==> src/rtl/rom32x4_burst_reader.sv <==
// rom32x4_burst_reader: address sequencer and nibble packer for a 32x4 ROM.
// Walks LEN addresses from BASE and emits packed words on valid/ready.
module rom32x4_burst_reader #(
    parameter int NIB_PER_WORD = 4,
    parameter int ROM_LAT      = 1
) (
    input  logic                      i_ck,
    input  logic                      i_rstn,
    input  logic                      i_start,
    input  logic [4:0]                i_base,
    input  logic [5:0]                i_len,
    output logic [4:0]                o_ad,
    input  logic [3:0]                i_qdo,
    output logic [4*NIB_PER_WORD-1:0] o_dout,
    output logic                      o_dout_vld,
    input  logic                      i_out_rdy,
    output logic                      o_busy,
    output logic                      o_done
);
    localparam int W  = 4 * NIB_PER_WORD;
    localparam int CW = $clog2(NIB_PER_WORD);
    localparam logic [CW-1:0] LAST_SLOT = CW'(NIB_PER_WORD - 1);

    localparam logic [1:0] S_IDLE  = 2'd0;
    localparam logic [1:0] S_RUN   = 2'd1;
    localparam logic [1:0] S_FLUSH = 2'd2;

    logic [1:0]    r_state;
    logic [4:0]    r_ptr;
    logic [5:0]    r_rem;
    logic          r_tag;
    logic [CW-1:0] r_cnt;
    logic [W-1:0]  r_pack;
    logic [W-1:0]  r_dout;
    logic          r_vld;
    logic          r_busy;
    logic          r_done;

    logic          w_stall;
    logic          w_free;
    logic          w_xfer;
    logic          w_issue;
    logic          w_cap;
    logic          w_inflight;
    logic          w_full_ld;
    logic          w_part_ld;
    logic          w_ld;
    logic          w_end;
    logic [5:0]    w_len;
    logic [W-1:0]  w_word;

    // Unfilled packer slots are kept at zero, so a partial word needs no masking.
    always_comb begin
        w_len      = (i_len > 6'd32) ? 6'd32 : i_len;
        w_stall    = r_vld & ~i_out_rdy;
        w_free     = ~w_stall;
        w_xfer     = r_vld & i_out_rdy;
        w_issue    = (r_state == S_RUN) && (r_rem != 6'd0) && !w_stall;
        w_inflight = (ROM_LAT != 0) ? r_tag : 1'b0;
        w_cap      = (ROM_LAT != 0) ? r_tag : w_issue;
        w_word     = r_pack | (W'(i_qdo) << (4 * r_cnt));
        w_full_ld  = w_cap && (r_cnt == LAST_SLOT);
        w_part_ld  = (r_state == S_FLUSH) && !w_inflight
                     && (r_cnt != '0) && w_free;
        w_ld       = w_full_ld | w_part_ld;
        w_end      = (r_state != S_IDLE) && (r_rem == 6'd0) && !w_inflight
                     && (r_cnt == '0) && w_free;
    end

    always_ff @(posedge i_ck or negedge i_rstn) begin
        if (!i_rstn) begin
            r_state <= S_IDLE;
            r_ptr   <= '0;
            r_rem   <= '0;
            r_tag   <= 1'b0;
            r_cnt   <= '0;
            r_pack  <= '0;
            r_dout  <= '0;
            r_vld   <= 1'b0;
            r_busy  <= 1'b0;
            r_done  <= 1'b0;
        end else begin
            r_done <= 1'b0;
            unique case (r_state)
                S_IDLE: begin
                    if (i_start) begin
                        r_ptr   <= i_base;
                        r_rem   <= w_len;
                        r_busy  <= 1'b1;
                        r_state <= S_RUN;
                    end
                end
                S_RUN: begin
                    if (w_end) begin
                        r_busy  <= 1'b0;
                        r_done  <= 1'b1;
                        r_state <= S_IDLE;
                    end else if (r_rem == 6'd0) begin
                        r_state <= S_FLUSH;
                    end
                end
                S_FLUSH: begin
                    if (w_end) begin
                        r_busy  <= 1'b0;
                        r_done  <= 1'b1;
                        r_state <= S_IDLE;
                    end
                end
                default: r_state <= S_IDLE;
            endcase

            if (w_issue) begin
                r_ptr <= r_ptr + 5'd1;
                r_rem <= r_rem - 6'd1;
            end
            r_tag <= (ROM_LAT != 0) && w_issue;

            if (w_ld) begin
                r_pack <= '0;
                r_cnt  <= '0;
            end else if (w_cap) begin
                r_pack <= w_word;
                r_cnt  <= r_cnt + 1'b1;
            end

            if (w_ld) begin
                r_dout <= w_full_ld ? w_word : r_pack;
                r_vld  <= 1'b1;
            end else if (w_xfer) begin
                r_vld  <= 1'b0;
            end
        end
    end

    // Issue throttling must keep a completed word from hitting a stalled output.
    a_no_overrun: assert property (
        @(posedge i_ck) disable iff (!i_rstn) w_full_ld |-> w_free);

    assign o_ad       = r_ptr;
    assign o_dout     = r_dout;
    assign o_dout_vld = r_vld;
    assign o_busy     = r_busy;
    assign o_done     = r_done;

endmodule

==> config.mk <==
export PLATFORM = asap7
export DESIGN_NAME = rom32x4_burst_reader
export DESIGN_NICKNAME = d
export VERILOG_FILES = /design/src/rtl/rom32x4_burst_reader.sv
export SDC_FILE = /design/constraint.sdc
export NUM_CORES = 1
export LEC_CHECK = 0
export BUFFER_PORTS_ARGS = -buffer_cell BUFx3_ASAP7_75t_R
export CORE_MARGIN = 0.5
export CORE_UTILIZATION = 55
export CORNER = BC
export DETAILED_ROUTE_END_ITERATION = 10
export GPL_ROUTABILITY_DRIVEN = 0
export PLACE_DENSITY = 0.77
export SETUP_SLACK_MARGIN = 15.0
export SLEW_MARGIN = 20
export SYNTH_ARGS = -nofsm -noshare
export SYNTH_HDL_FRONTEND = slang
export SYNTH_SLANG_ARGS = --single-unit
==> constraint.sdc <==
# times in ps, capacitances in fF
create_clock -name i_ck -period 290 [get_ports i_ck]
set_clock_uncertainty 20 [all_clocks]
set_input_delay 43.5 -clock i_ck [delete_from_list [all_inputs] [get_ports i_ck]]
set_output_delay 43.5 -clock i_ck [all_outputs]
set_load 2 [all_outputs]
; ---- Word level (Yosys, flattened, before mapping)
; Cells that the tools add are included.
[word_totals]
inputBits = 19
output_inout_bits = 24
ff_bits = 51
[op_classes]
order_cmp = 1
addsub = 3
n_shift = 1
n_mux = 24
n_reduce_logical = 27
eq_ne = 7
bitwise = 6
[op_table]
columns = operator, n
row1 = 16-bit 2-to-1 mux, 3
row2 = 6-bit 2-to-1 mux, 4
row3 = 16-bit OR, 1
row4 = 4-bit by 4-bit left shift with 16-bit output, 1
row5 = 5-bit 2-to-1 mux, 3
row6 = 2-bit nonzero test, 7
row7 = 2-bit 2-to-1 mux, 6
row8 = 1-bit logical AND, 10
row9 = 6-bit greater-than comparator (second input constant), 1
row10 = 6-bit logical NOT, 1
row11 = 1-bit 2-to-1 mux, 6
row12 = 2-bit case mux with 3 select lines, 1
row13 = 3-bit AND reduction, 2
row14 = 6-bit nonzero test, 1
row15 = 6-bit by 1-bit subtractor with 6-bit output (second input constant), 1
row16 = 5-bit by 1-bit adder with 5-bit output (second input constant), 1
row17 = 2-bit == test (second input constant), 2
row18 = 2-bit logical NOT, 2
row19 = 2-bit != test (second input constant), 2
row20 = 3-bit by 2-bit != test with 1-bit output (second input constant), 1
row21 = 2-bit by 1-bit adder with 2-bit output (second input constant), 1
row22 = 1-bit AND, 2
row23 = 2-bit by 1-bit == test with 1-bit output (second input constant), 1
row24 = 1-bit logical NOT, 2
row25 = 6 further kinds, 7

; ---- Depth between registers and ports, before layout
; Gate-level depths: netlist (run 1).
[depth]
depth_word = 7
depth_mapped = 7
depth_no_buf = 4

; ---- Worst setup path before layout (run 1)
; OpenSTA, ideal clock, no wires.
[synth_timing]
path_kind = flip-flop to flip-flop
start = reg r_cnt[1]
end = reg r_dout[10], in the netlist o_dout[10]
slack_ps = 92.1
stages_incl_launch_ff = 7
setup_time_ps = 15.0
t_arrival_ps = 162.8
n_path_buf = 2
synth_period_minus_slack_ps = 197.9
cell_sequence = DFFASRHQNx1 > AND2x4 > OR4x1 > BUFx6f > BUFx3 > AND3x1 > AOI21x1
[synth_via]
elab_chain_len = 4
elab_cells_between_ends = 9
[synth_rtl]
columns = item, line
row1 = from (decl), 32  ; logic [CW-1:0] r_cnt;
row2 = from (signal assigned), 123  ; r_cnt <= r_cnt + 1'b1;
row3 = "parallel branches: the longest is 4 deep, another holds 4-bit by 4-bit left shift with 16-bit output", -
row4 = to (signal assigned), 127  ; r_dout <= w_full_ld ? w_word : r_pack;
row5 = to (decl), 34  ; logic [W-1:0] r_dout;
; Several ways; the timed one is not identified.
; A chain may end at the register's enable or synchronous reset.

; ---- Final worst setup path (run 1)
[layout_timing]
start = reg r_tag
end = reg r_pack[2]
[layout_via]
elab_chain_len = 6
elab_cells_between_ends = 8
[layout_rtl]
columns = item, line
row1 = from (decl), 31  ; logic r_tag;
row2 = from (signal assigned), 116  ; r_tag <= (ROM_LAT != 0) && w_issue;
row3 = 1-bit logical NOT, 63  ; w_part_ld = (r_state == S_FLUSH) && !w_inflight
row4 = 1-bit logical AND, 63
row5 = 1-bit logical AND (2 in a row), 64  ; && (r_cnt != '0) && w_free;
row6 = 1-bit OR, 65  ; w_ld = w_full_ld | w_part_ld;
row7 = 16-bit 2-to-1 mux / 2-bit nonzero test (equally long branches), -
row8 = to (signal assigned), 122  ; r_pack <= w_word;
row9 = to (decl), 33  ; logic [W-1:0] r_pack;
; Parallel ways exist; a longest one is shown, timed or not.

==> summary.txt, run 1 <==
Final layout
  • Ratio of cells with drive above 1 in the final layout: 0.2564
  • # diodes: 0
  • Area Overhead vs Synth: 20.80%
  • Layout fillers: 368
  • Layout Cells excl Fill: 411
  • NumNets Final: 369
  • Final Cell Area: 45.56 um2

Clock tree
  • Worst-path clk slew: 33 ps
  • Cts hold-fix bufs: 11
  • CTS buffer count: 5
  • H-Tree Depth: 2
  • Worst-Skew Late Latency: 42 ps
  • CTS-repair resized insts: 0
  • Postcts setup bufs: 0
  • Clock tree sinks: 51
  • Root Driver: BUFx2
  • CTS tree: done
  • Clock buffer depth: 2

Placed design
  • DP Wirelength: 463.6 um
  • Placed cell count: 391
  • Post-DP Area: 43.93 um2
  • IO Port Bufs: 42

Timing
  • Unrepaired setup endpoints after global routing: no
  • Max Freq: 4132 MHz
  • Relative slew slack: 0.6274
  • Final worst path period share: 0.8346
  • Slew @ Worst Pin: 119.2 ps
  • Min Tclk post-route: 242.0 ps
  • Endpoints failing setup: 0
  • Slew Viols, Final: 0
  • Final-report hold violation count: 0
  • Post-route setup TNS: 0 ps

Critical path
  • Type of origin of the critical path: register
  • WP data arrival: 257 ps
  • CP max FO: 24
  • WP data required: 305 ps
  • Critical path's largest stage delay: 73 ps
  • CP cell instances: OAI21x1 -> OR4x1 -> NAND2x2 -> AOI21x1
  • Crit path max-delay cell type: DFFASRHQNx1
  • Kind of critical path: reg -> reg
  • Endpoint class of the critical path: register

Drt
  • Final wirelength: 633 um
  • DR vias: 2624
  • Vias per cell: 6.384
  • DR pass1 iterations: 2
  • DR iter-0 viols: 55
  • Antenna-violating nets left: 0
  • Per-cell routed wire length: 1.540 um
  • DRC viols: 0

Synthesis
  • Syn Area/Cell: 0.1503 um2
  • Library cells used by synthesis: 33
  • Top-area cell type share of the netlist area: 0.5126
  • Dominant cell type by area after synthesis: DFFASRHQNx1
  • Syn Inst Count: 251
  • Synth Register Bits: 51
  • YS warnings: 1
  • Synth Cell Area: 37.72 um2
  • Ys flop type: DFFASRHQNx1
  • Seq/Total Area, Yosys: 0.5126
  • Async set-reset flop share out of synthesis: 1.000
  • Largest cells by area after synthesis: DFFASRHQNx1 51%, AOI21x1 6.5%, AND3x1 5.8%, INVx1 5.7%, AO22x1 2.8%

Floorplanning
  • Core Box Area: 66.48 um2
  • Die footprint: 86.14 um2
  • Top-level I/O count: 43
  • Die H: 9.281 um
  • Chip width: 9.281 um
  • Initial Util: 0.5673
  • Core Rows: 30

Global routing
  • Total grt overflow: 0
  • First-pass GRT wire length: 1061 um
  • Largest net degree at the start of global routing: 52
  • All-Layer GR Usage: 0.09520
  • Vias in the first global route: 2344

Min path
  • Worst min-delay path class: in -> async

Status
  • Status: finished, final reports clean

Pwr
  • P per Cell Area: 30300 mW/mm2
  • Maximum VDD drop: 6.725 mV
  • Total chip power: 1381 uW
  • Static leakage: 0.02064 uW

Job
  • Maxcap violations: 0
layout make-up:
class | instances | area, um2 | share of cell area
clock buffers | 7 | 0.6707 | 0.01472
clock inverters | 1 | 0.08748 | 0.001920
inverters | 49 | 2.143 | 0.04704
multi-input cells | 136 | 14.62 | 0.3210
flip-flops and latches | 51 | 19.33 | 0.4243
well taps | 60 | 1.750 | 0.03840
tie cells | 51 | 2.231 | 0.04896
repair buffers | 56 | 4.724 | 0.1037
logic make-up after synthesis:
family,share of synthesized area
buffers and inverters,0.09857
DFF,0.5126
and+or+nand+nor,0.1848
AOI/OAI and AO/OA,0.1944
xor gates and xnor gates,0.008504
other,0.001160
placed cells by master (no fill, tap or decap), types with 7 or more instances in the layout:
master	n
AND3x1	25
TIEHIx1	51
OR3x1	12
AOI21x1	21
OA21x2	7
DFFASRHQNx1	51
AO22x1	8
BUFx2	18
BUFx3	44
NOR2x1	7
INVx1	49
AND2x2	8
report_power, final:
part | switching [uW] | internal (uW) | total (uW)
Combinational | 328 | 345 | 673
Clock | 81.7 | 53.7 | 135
Sequential | 132 | 440 | 572
Total | 542 | 839 | 1380
routing by layer:
metal | wire [um] | global-route usage | vias to the layer above
M1 | - | - | 991
M2 | 229 | 0.2263 | 1424
M3 | 326 | 0.1907 | 179
M4 | 60 | 0.02557 | 30
M5 | 17 | 0.02515 | 0
M6 | 0 | 0 | 0
M7 | 0 | 0 | -
through the flow:
| step | setup WS [ps] | util | hold slack [ps] |
|---|---|---|---|
| global placement | 59.37 | 0.6607 | 18.29 |
| finish | 47.98 | 0.6853 | 1.284 |
| floorplan | 92.12 | - | 6.597 |
| CTS | 50.46 | 0.6842 | 0.7867 |
| detailed placement | 54.92 | 0.6607 | 18.51 |
| global route | 40.21 | 0.6853 | 0.3517 |
flip-flops by register name, summed over array words and instances, names as in the netlist:
register / count
o_ad: 5
o_busy: 1
o_done: 1
o_dout: 16
o_dout_vld: 1
r_cnt: 2
r_pack: 16
r_rem: 6
r_state: 2
r_tag: 1
final timing paths:
kind / start / endpoint / slack [ps] / depth (start not counted)
min: i_rstn / r_rem[4] / 1 / 2
min in group i_ck: i_base[1] / o_ad[1] / 2 / 4
max: r_tag / r_pack[2] / 48 / 4
max reg2reg: r_tag / r_pack[2] / 48 / 4
min reg2reg: o_busy / o_busy / 19 / 1
max in group asynchronous: i_rstn / o_dout[7] / 216 / 2
cell usage after synthesis (2+ instances only):
cell type	n
AOI211x1	2
OAI21x1	4
OA21x2	7
AND4x1	5
AO221x1	6
AND4x2	2
BUFx2	4
INVx1	49
OR4x1	4
BUFx6f	4
OR3x1	12
NAND2x1	4
AND3x1	25
AO32x1	3
AOI21x1	21
DFFASRHQNx1	51
BUFx3	5
NAND3x1	2
AND2x2	8
NOR2x1	7
OA31x2	2
AO21x1	6
AO22x1	8
critical path, delay by kind of cell (launching register included):
family,cells,cell delay (ps)
DFF,1,73
and+or+nand+nor,2,104
AOI/OAI and AO/OA,2,32
Note: power is estimated with default switching activity, not from simulation.
==> run 2, diff against run 1 <==
==> constraint.sdc (replaced) <==
# times in ps, capacitances in fF
create_clock -name i_ck -period 250 [get_ports i_ck]
set_clock_uncertainty 20 [all_clocks]
set_input_delay 37.5 -clock i_ck [delete_from_list [all_inputs] [get_ports i_ck]]
set_output_delay 37.5 -clock i_ck [all_outputs]
set_load 2 [all_outputs]
==> run 2 against run 1 <==
The flow now finishes with violations (negative hold slack). Final cell count up 3.9%. Sequential share of layout area is 1.0 points lower. Non-clock buffer count rose by 16. Combinational power increased by 18%. Critical path depth stayed put. Wire length increased by 3.5%. Die area did not move. Clock power increased by 13%. Worst setup slack worse by 21 ps. Fmax rose by 8.4%. Total power grew 16%. Critical endpoint is now o_dout[12]. Largest power group unchanged. Highest routed layer unchanged.
==> summary.txt, run 2 (synthesis gave the netlist of run 1 again) <==
Clock tree
  • Worst-path clk slew: 34 ps (+2 ps)
  • H-Tree Depth: 2 (unchanged)
  • Clock tree sinks: 51 (unchanged)
  • CTS tree: done
  • Clock buffer depth: 2 (unchanged)
  • CTS-repair resized insts: 0 (unchanged)
  • CTS buffer count: 5 (unchanged)
  • Root Driver: BUFx2
  • Worst-Skew Late Latency: 42 ps (about the same)
  • Postcts setup bufs: 0 (unchanged)

Drt
  • DR pass1 iterations: 2 (unchanged)
  • DR vias: 2706 (+3.1%)
  • Antenna-violating nets left: 0 (unchanged)
  • Vias per cell: 6.337 (-0.74%)
  • Per-cell routed wire length: 1.534 um (-0.40%)
  • Final wirelength: 655 um (+3.5%)
  • DRC viols: 0 (unchanged)
  • DR iter-0 viols: 72 (+31%)

Critical path
  • Type of origin of the critical path: register
  • CP max FO: 24 (unchanged)
  • WP data required: 265 ps (-40 ps)
  • Endpoint class of the critical path: register
  • Kind of critical path: reg -> reg
  • WP data arrival: 239 ps (-18 ps)

Floorplanning
  • Die H: 9.281 um (unchanged)
  • Initial Util: 0.5673 (unchanged)
  • Top-level I/O count: 43 (unchanged)
  • Core Rows: 30 (unchanged)
  • Die footprint: 86.14 um2 (unchanged)
  • Chip width: 9.281 um (unchanged)
  • Core Box Area: 66.48 um2 (unchanged)

Placed design
  • DP Wirelength: 459.8 um (-0.82%)
  • Dpl ws: 34.53 ps (-20.38 ps)
  • IO Port Bufs: 42 (unchanged)

Timing
  • Min Tclk post-route: 223.3 ps (-18.75 ps)
  • Max Freq: 4479 MHz (+8.4%)
  • Worst hold slack: -2.582 ps (-3.866 ps)
  • Final worst path period share: 0.8931 (+0.05852)
  • Endpoints failing setup: 0 (unchanged)
  • Relative slew slack: 0.6386 (+0.01122)
  • Slew Viols, Final: 0 (unchanged)
  • Worst setup margin: 26.73 ps (-21.25 ps)
  • Post-route setup TNS: 0 ps (unchanged)
  • Final-report hold violation count: 5 (+5)
  • Slew @ Worst Pin: 115.6 ps (-3.590 ps)
  • Unrepaired setup endpoints after global routing: no

Final layout
  • NumNets Final: 385 (+4.3%)
  • Layout fillers: 355 (-3.5%)
  • Area Overhead vs Synth: 23.81%
  • # diodes: 0 (unchanged)
  • Ratio of cells with drive above 1 in the final layout: 0.2888 (+0.03242)
  • Most frequent cells in the layout: 51 x DFFASRHQNx1, 51 x TIEHIx1, 49 x INVx1
  • Multi-input gate area: 14.62 um2 (unchanged)
  • FF/Latch Area: 19.33 um2 (unchanged)

Pwr
  • P per Cell Area: 34440 mW/mm2 (+14%)
  • Static leakage: 0.02134 uW (+3.4%)
  • Maximum VDD drop: 7.419 mV (+10%)
  • Switching power share of the total: 0.3950 (+0.002511)
  • Power share of the sequential group: 0.411 (-0.003)
  • Cell internal pwr: 972.9 uW (+16%)
  • Psw: 635.4 uW (+17%)
  • Combinational Power Share: 0.494 (+0.007)
  • Clock share of power: 0.094 (-0.004)

Global routing
  • Largest net degree at the start of global routing: 52 (unchanged)
  • Vias in the first global route: 2549 (+8.7%)
  • Total grt overflow: 0 (unchanged)
  • First-pass GRT wire length: 1104 um (+4.1%)
  • All-Layer GR Usage: 0.09828 (+0.003084)

Status
  • Failing checks: negative hold slack
  • Status: finished, violations left

Min path
  • Worst min-delay path class: in -> async

Job
  • Maxcap violations: 0 (unchanged)
==> run 2: critical path, cell delays in order, from the launching register on <==
cell	delay, ps
DFFASRHQNx1	65
AND2x4	24
OR4x1	35
NAND2x2	49
AOI21x1	16
==> run 2: path summary, 6_finish.rpt <==
path / to / cells after the start / slack, ps / from
setup / recovery: o_dout[12] / 4 / 27 / r_cnt[0]
max in group asynchronous: r_rem[4] / 3 / 161 / i_rstn
min in group i_ck: o_dout_vld / 4 / 5 / i_out_rdy
hold / removal: r_rem[5] / 2 / -3 / i_rstn
setup reg to reg: o_dout[12] / 4 / 27 / r_cnt[0]
hold reg to reg: o_busy / 1 / 19 / o_busy
==> run 2: area by class of cell <==
type / instances / area share
clock buffer: 7 / 0.01311
clock inverter: 1 / 0.002185
inverter: 49 / 0.04589
multi-input combinational: 136 / 0.3131
sequential: 51 / 0.4140
tap: 60 / 0.03746
tie: 51 / 0.04777
timing repair buffer: 72 / 0.1264
==> run 2: power by group through the flow <==
stage	Combinational, uW	Clock (uW)	Sequential, uW
finish	795	152	661
global route	831	161	672
CTS	794	153	661
detailed placement	781	0	670
global placement	776	0	666
floorplan	684	0	627
==> run 2: metal layers <==
layer  GRT usage  wire [um]  vias to the layer above
M1             -          -                     1023
M2        0.2234        230                     1473
M3        0.2048        341                      179
M4       0.02415         63                       31
M5       0.02811         21                        0
M6             0          0                        0
M7             0          0                        -
==> run 2: metrics by stage <==
step / std cells / instance area, um2 / power, uW / utilization / hold slack, ps
after floorplan: 301 / 39.91 / 1312 / - / 0.5965
after global placement: 392 / 44.02 / 1442 / 0.6621 / 18.58
after detailed placement: 392 / 44.02 / 1451 / 0.6621 / 18.64
after CTS: 426 / 46.63 / 1608 / 0.7013 / 0.3650
after global routing: 427 / 46.70 / 1664 / 0.7024 / 1.762
final: 427 / 46.70 / 1608 / 0.7024 / -2.582
==> run 2: timing repair <==
| item | in CTS | in global routing |
|---|---|---|
| hold endpoints to repair | 73 | 1 |
| endpoints found under the setup margin | 0 | 0 |
| hold buffers | 26 | 1 |
==> run 3, diff against run 2 <==
--- a/config.mk
+++ b/config.mk
@@ -12,6 +12,7 @@
 export DETAILED_ROUTE_END_ITERATION = 10
 export GPL_ROUTABILITY_DRIVEN = 0
 export PLACE_DENSITY = 0.77
+export RECOVER_POWER = 100
 export SETUP_SLACK_MARGIN = 15.0
 export SLEW_MARGIN = 20
 export SYNTH_ARGS = -nofsm -noshare
==> run 3 against run 2 <==
The flow now finishes without violations. Flip-flop and latch count did not move. Global-route usage is the same. Critical path depth did not move. Die area unchanged. Utilization down 0.61 points. Largest power group unchanged.
==> summary.txt, run 3 (synthesis gave the netlist of run 1 again) <==
Clock tree
  • H-Tree Depth: 2 (unchanged)
  • Postcts setup bufs: 0 (unchanged)
  • Root Driver: BUFx2
  • CTS tree: done
  • Worst-Skew Late Latency: 42 ps (about the same)
  • CTS buffer count: 5 (unchanged)
  • Worst-path clk slew: 35 ps (about the same)
  • CTS-repair resized insts: 0 (unchanged)
  • Clock buffer depth: 2 (unchanged)
  • Clock tree sinks: 51 (unchanged)

Critical path
  • Cell family with most CP delay: simple AND/OR/NAND/NOR gates
  • Critical path's largest stage delay: 65 ps (about the same)
  • WP data arrival: 239 ps (about the same)
  • Worst reg2reg path depth: 4 (unchanged)
  • Type of origin of the critical path: register
  • Crit path max-delay cell type: DFFASRHQNx1
  • Kind of critical path: reg -> reg
  • Buffers & Inverters on Critical Path: 0 (unchanged)
  • Reg2reg setup slack: 27 ps (about the same)
  • R2r endpoint: o_dout[12]
  • WP data required: 266 ps (about the same)
  • Endpoint class of the critical path: register
  • CP max FO: 24 (unchanged)
  • CP cell instances: AND2x4 -> OR4x1 -> NAND2x2 -> AOI21x1
  • R2R Path Start: r_cnt[0]

Floorplanning
  • Die H: 9.281 um (unchanged)
  • Chip width: 9.281 um (unchanged)
  • Top-level I/O count: 43 (unchanged)
  • Die footprint: 86.14 um2 (unchanged)
  • Core Box Area: 66.48 um2 (unchanged)
  • Core Rows: 30 (unchanged)
  • Initial Util: 0.5673 (unchanged)

Min path
  • Worst Hold Path EP: o_dout_vld
  • Hold_sp: i_out_rdy
  • Worst Hold Depth: 4
  • Worst min-delay path class: in -> reg

Placed design
  • Post-DP Area: 44.02 um2 (unchanged)
  • DP Wirelength: 459.8 um (unchanged)
  • Dpl ws: 34.53 ps (unchanged)
  • IO Port Bufs: 42 (unchanged)

Final layout
  • Ratio of cells with drive above 1 in the final layout: 0.2834 (-0.005450)
  • Commonest non-fill, non-tap cell in the layout: BUFx2
  • Layout fillers: 372 (+4.8%)
  • Most frequent cells in the layout: 59 x BUFx2, 51 x DFFASRHQNx1, 51 x TIEHIx1
  • Multi-input gate area: 14.59 um2 (-0.20%)
  • Area Overhead vs Synth: 22.73%
  • NumNets Final: 385 (unchanged)
  • FF/Latch Area: 19.33 um2 (unchanged)
  • # diodes: 0 (unchanged)
  • Final Cell Area: 46.29 um2 (-0.87%)

Timing
  • Max Freq: 4483 MHz (about the same)
  • Worst hold slack: 4.742 ps (+7.324 ps)
  • Min Tclk post-route: 223.1 ps (-0.1836 ps)
  • Relative slew slack: 0.4749 (-0.1637)
  • Worst setup margin: 26.91 ps (+0.1836 ps)
  • Slew @ Worst Pin: 168.0 ps (+52.37 ps)
  • Post-route setup TNS: 0 ps (unchanged)
  • Final worst path period share: 0.8923 (about the same)
  • Endpoints failing setup: 0 (unchanged)
  • Slew Viols, Final: 0 (unchanged)
  • Unrepaired setup endpoints after global routing: no
  • Final-report hold violation count: 0 (-5)

Drt
  • DR vias: 2731 (+0.92%)
  • Vias per cell: 6.396 (+0.92%)
  • Per-cell routed wire length: 1.541 um (+0.46%)
  • DR iter-0 viols: 61 (-15%)
  • Final wirelength: 658 um (+0.46%)
  • Antenna-violating nets left: 0 (unchanged)
  • DRC viols: 0 (unchanged)
  • DR pass1 iterations: 2 (unchanged)

Pwr
  • Combinational Power Share: 0.484 (-0.010)
  • Power share of the sequential group: 0.419 (+0.008)
  • Psw: 633.1 uW (-0.35%)
  • Switching power share of the total: 0.4013 (+0.006302)
  • Static leakage: 0.02067 uW (-3.1%)
  • Clock share of power: 0.096 (+0.002)
  • Cell internal pwr: 944.3 uW (-2.9%)
  • Maximum VDD drop: 7.355 mV (-0.87%)
  • P per Cell Area: 34080 mW/mm2 (-1.1%)

Global routing
  • All-Layer GR Usage: 0.09828 (unchanged)
  • Most Crowded Layer GR: M2
  • First-pass GRT wire length: 1104 um (unchanged)
  • M2 Use GR: 0.2234 (unchanged)
  • Vias in the first global route: 2549 (unchanged)
  • Total grt overflow: 0 (unchanged)
  • Largest net degree at the start of global routing: 52 (unchanged)
  • Grt M4 use: 0.02415 (unchanged)
  • M3 Track Usage GR: 0.2048 (unchanged)

Status
  • Status: finished, final reports clean

Job
  • Maxcap violations: 0 (unchanged)
## run 3: cell count changes in the layout (fill, tap and decap cells not counted)
cell | before | now
BUFx3 | 45 | 19
AND3x1 | 25 | 26
BUFx2 | 33 | 59
AND3x2 | 1 | 0
AND4x2 | 2 | 1
AND4x1 | 5 | 6
## run 3: repair_timing
action | CTS | global route
endpoints found under the hold margin | 73 | 1
hold buffers | 26 | 1
endpoints found under the setup margin | 0 | 0
## run 3: how the worst max path moves through the flow
stage,startpoint,end,slack [ps],cells past startpoint
after floorplan,r_cnt[1],o_dout[10],52,6
after global placement,r_cnt[0],o_dout[14],37,4
after detailed placement,r_cnt[0],o_dout[12],35,4
after CTS,r_cnt[0],o_dout[12],29,4
after global routing,r_cnt[0],o_dout[12],22,4
final,r_cnt[0],o_dout[12],27,4
## run 3: tightest hold or removal path, cell delays in order
cell	delay, ps
BUFx2	10
BUFx3	13
OR2x2	16
NAND2x1	6
## run 3: routing by layer
metal / routed length (um) / share of wire
M2: 236 / 0.36
M3: 339 / 0.52
M4: 62 / 0.094
M5: 21 / 0.032
M6: 0 / 0
M7: 0 / 0
## run 3: power groups by stage
stage	Combinational, uW	Clock [uW]	Sequential (uW)
CTS	794	153	661
global placement	776	0	666
finish	764	152	661
floorplan	684	0	627
global route	800	161	673
detailed placement	781	0	670
## run 3: metrics by stage
step                      cells    util  total power [uW]
after floorplan             301       -              1312
after global placement      392  0.6621              1442
after detailed placement    392  0.6621              1451
after CTS                   426  0.7013              1608
after global routing        427  0.6963              1633
final                       427  0.6963              1577
## run 3: cell type report
cell class | instances | area share
repair buffers | 72 | 0.1194
multi-input cells | 136 | 0.3153
well taps | 60 | 0.03780
tie cells | 51 | 0.04819
clock buffers | 7 | 0.01323
flip-flops and latches | 51 | 0.4176
clock inverters | 1 | 0.002205
inverters | 49 | 0.04630
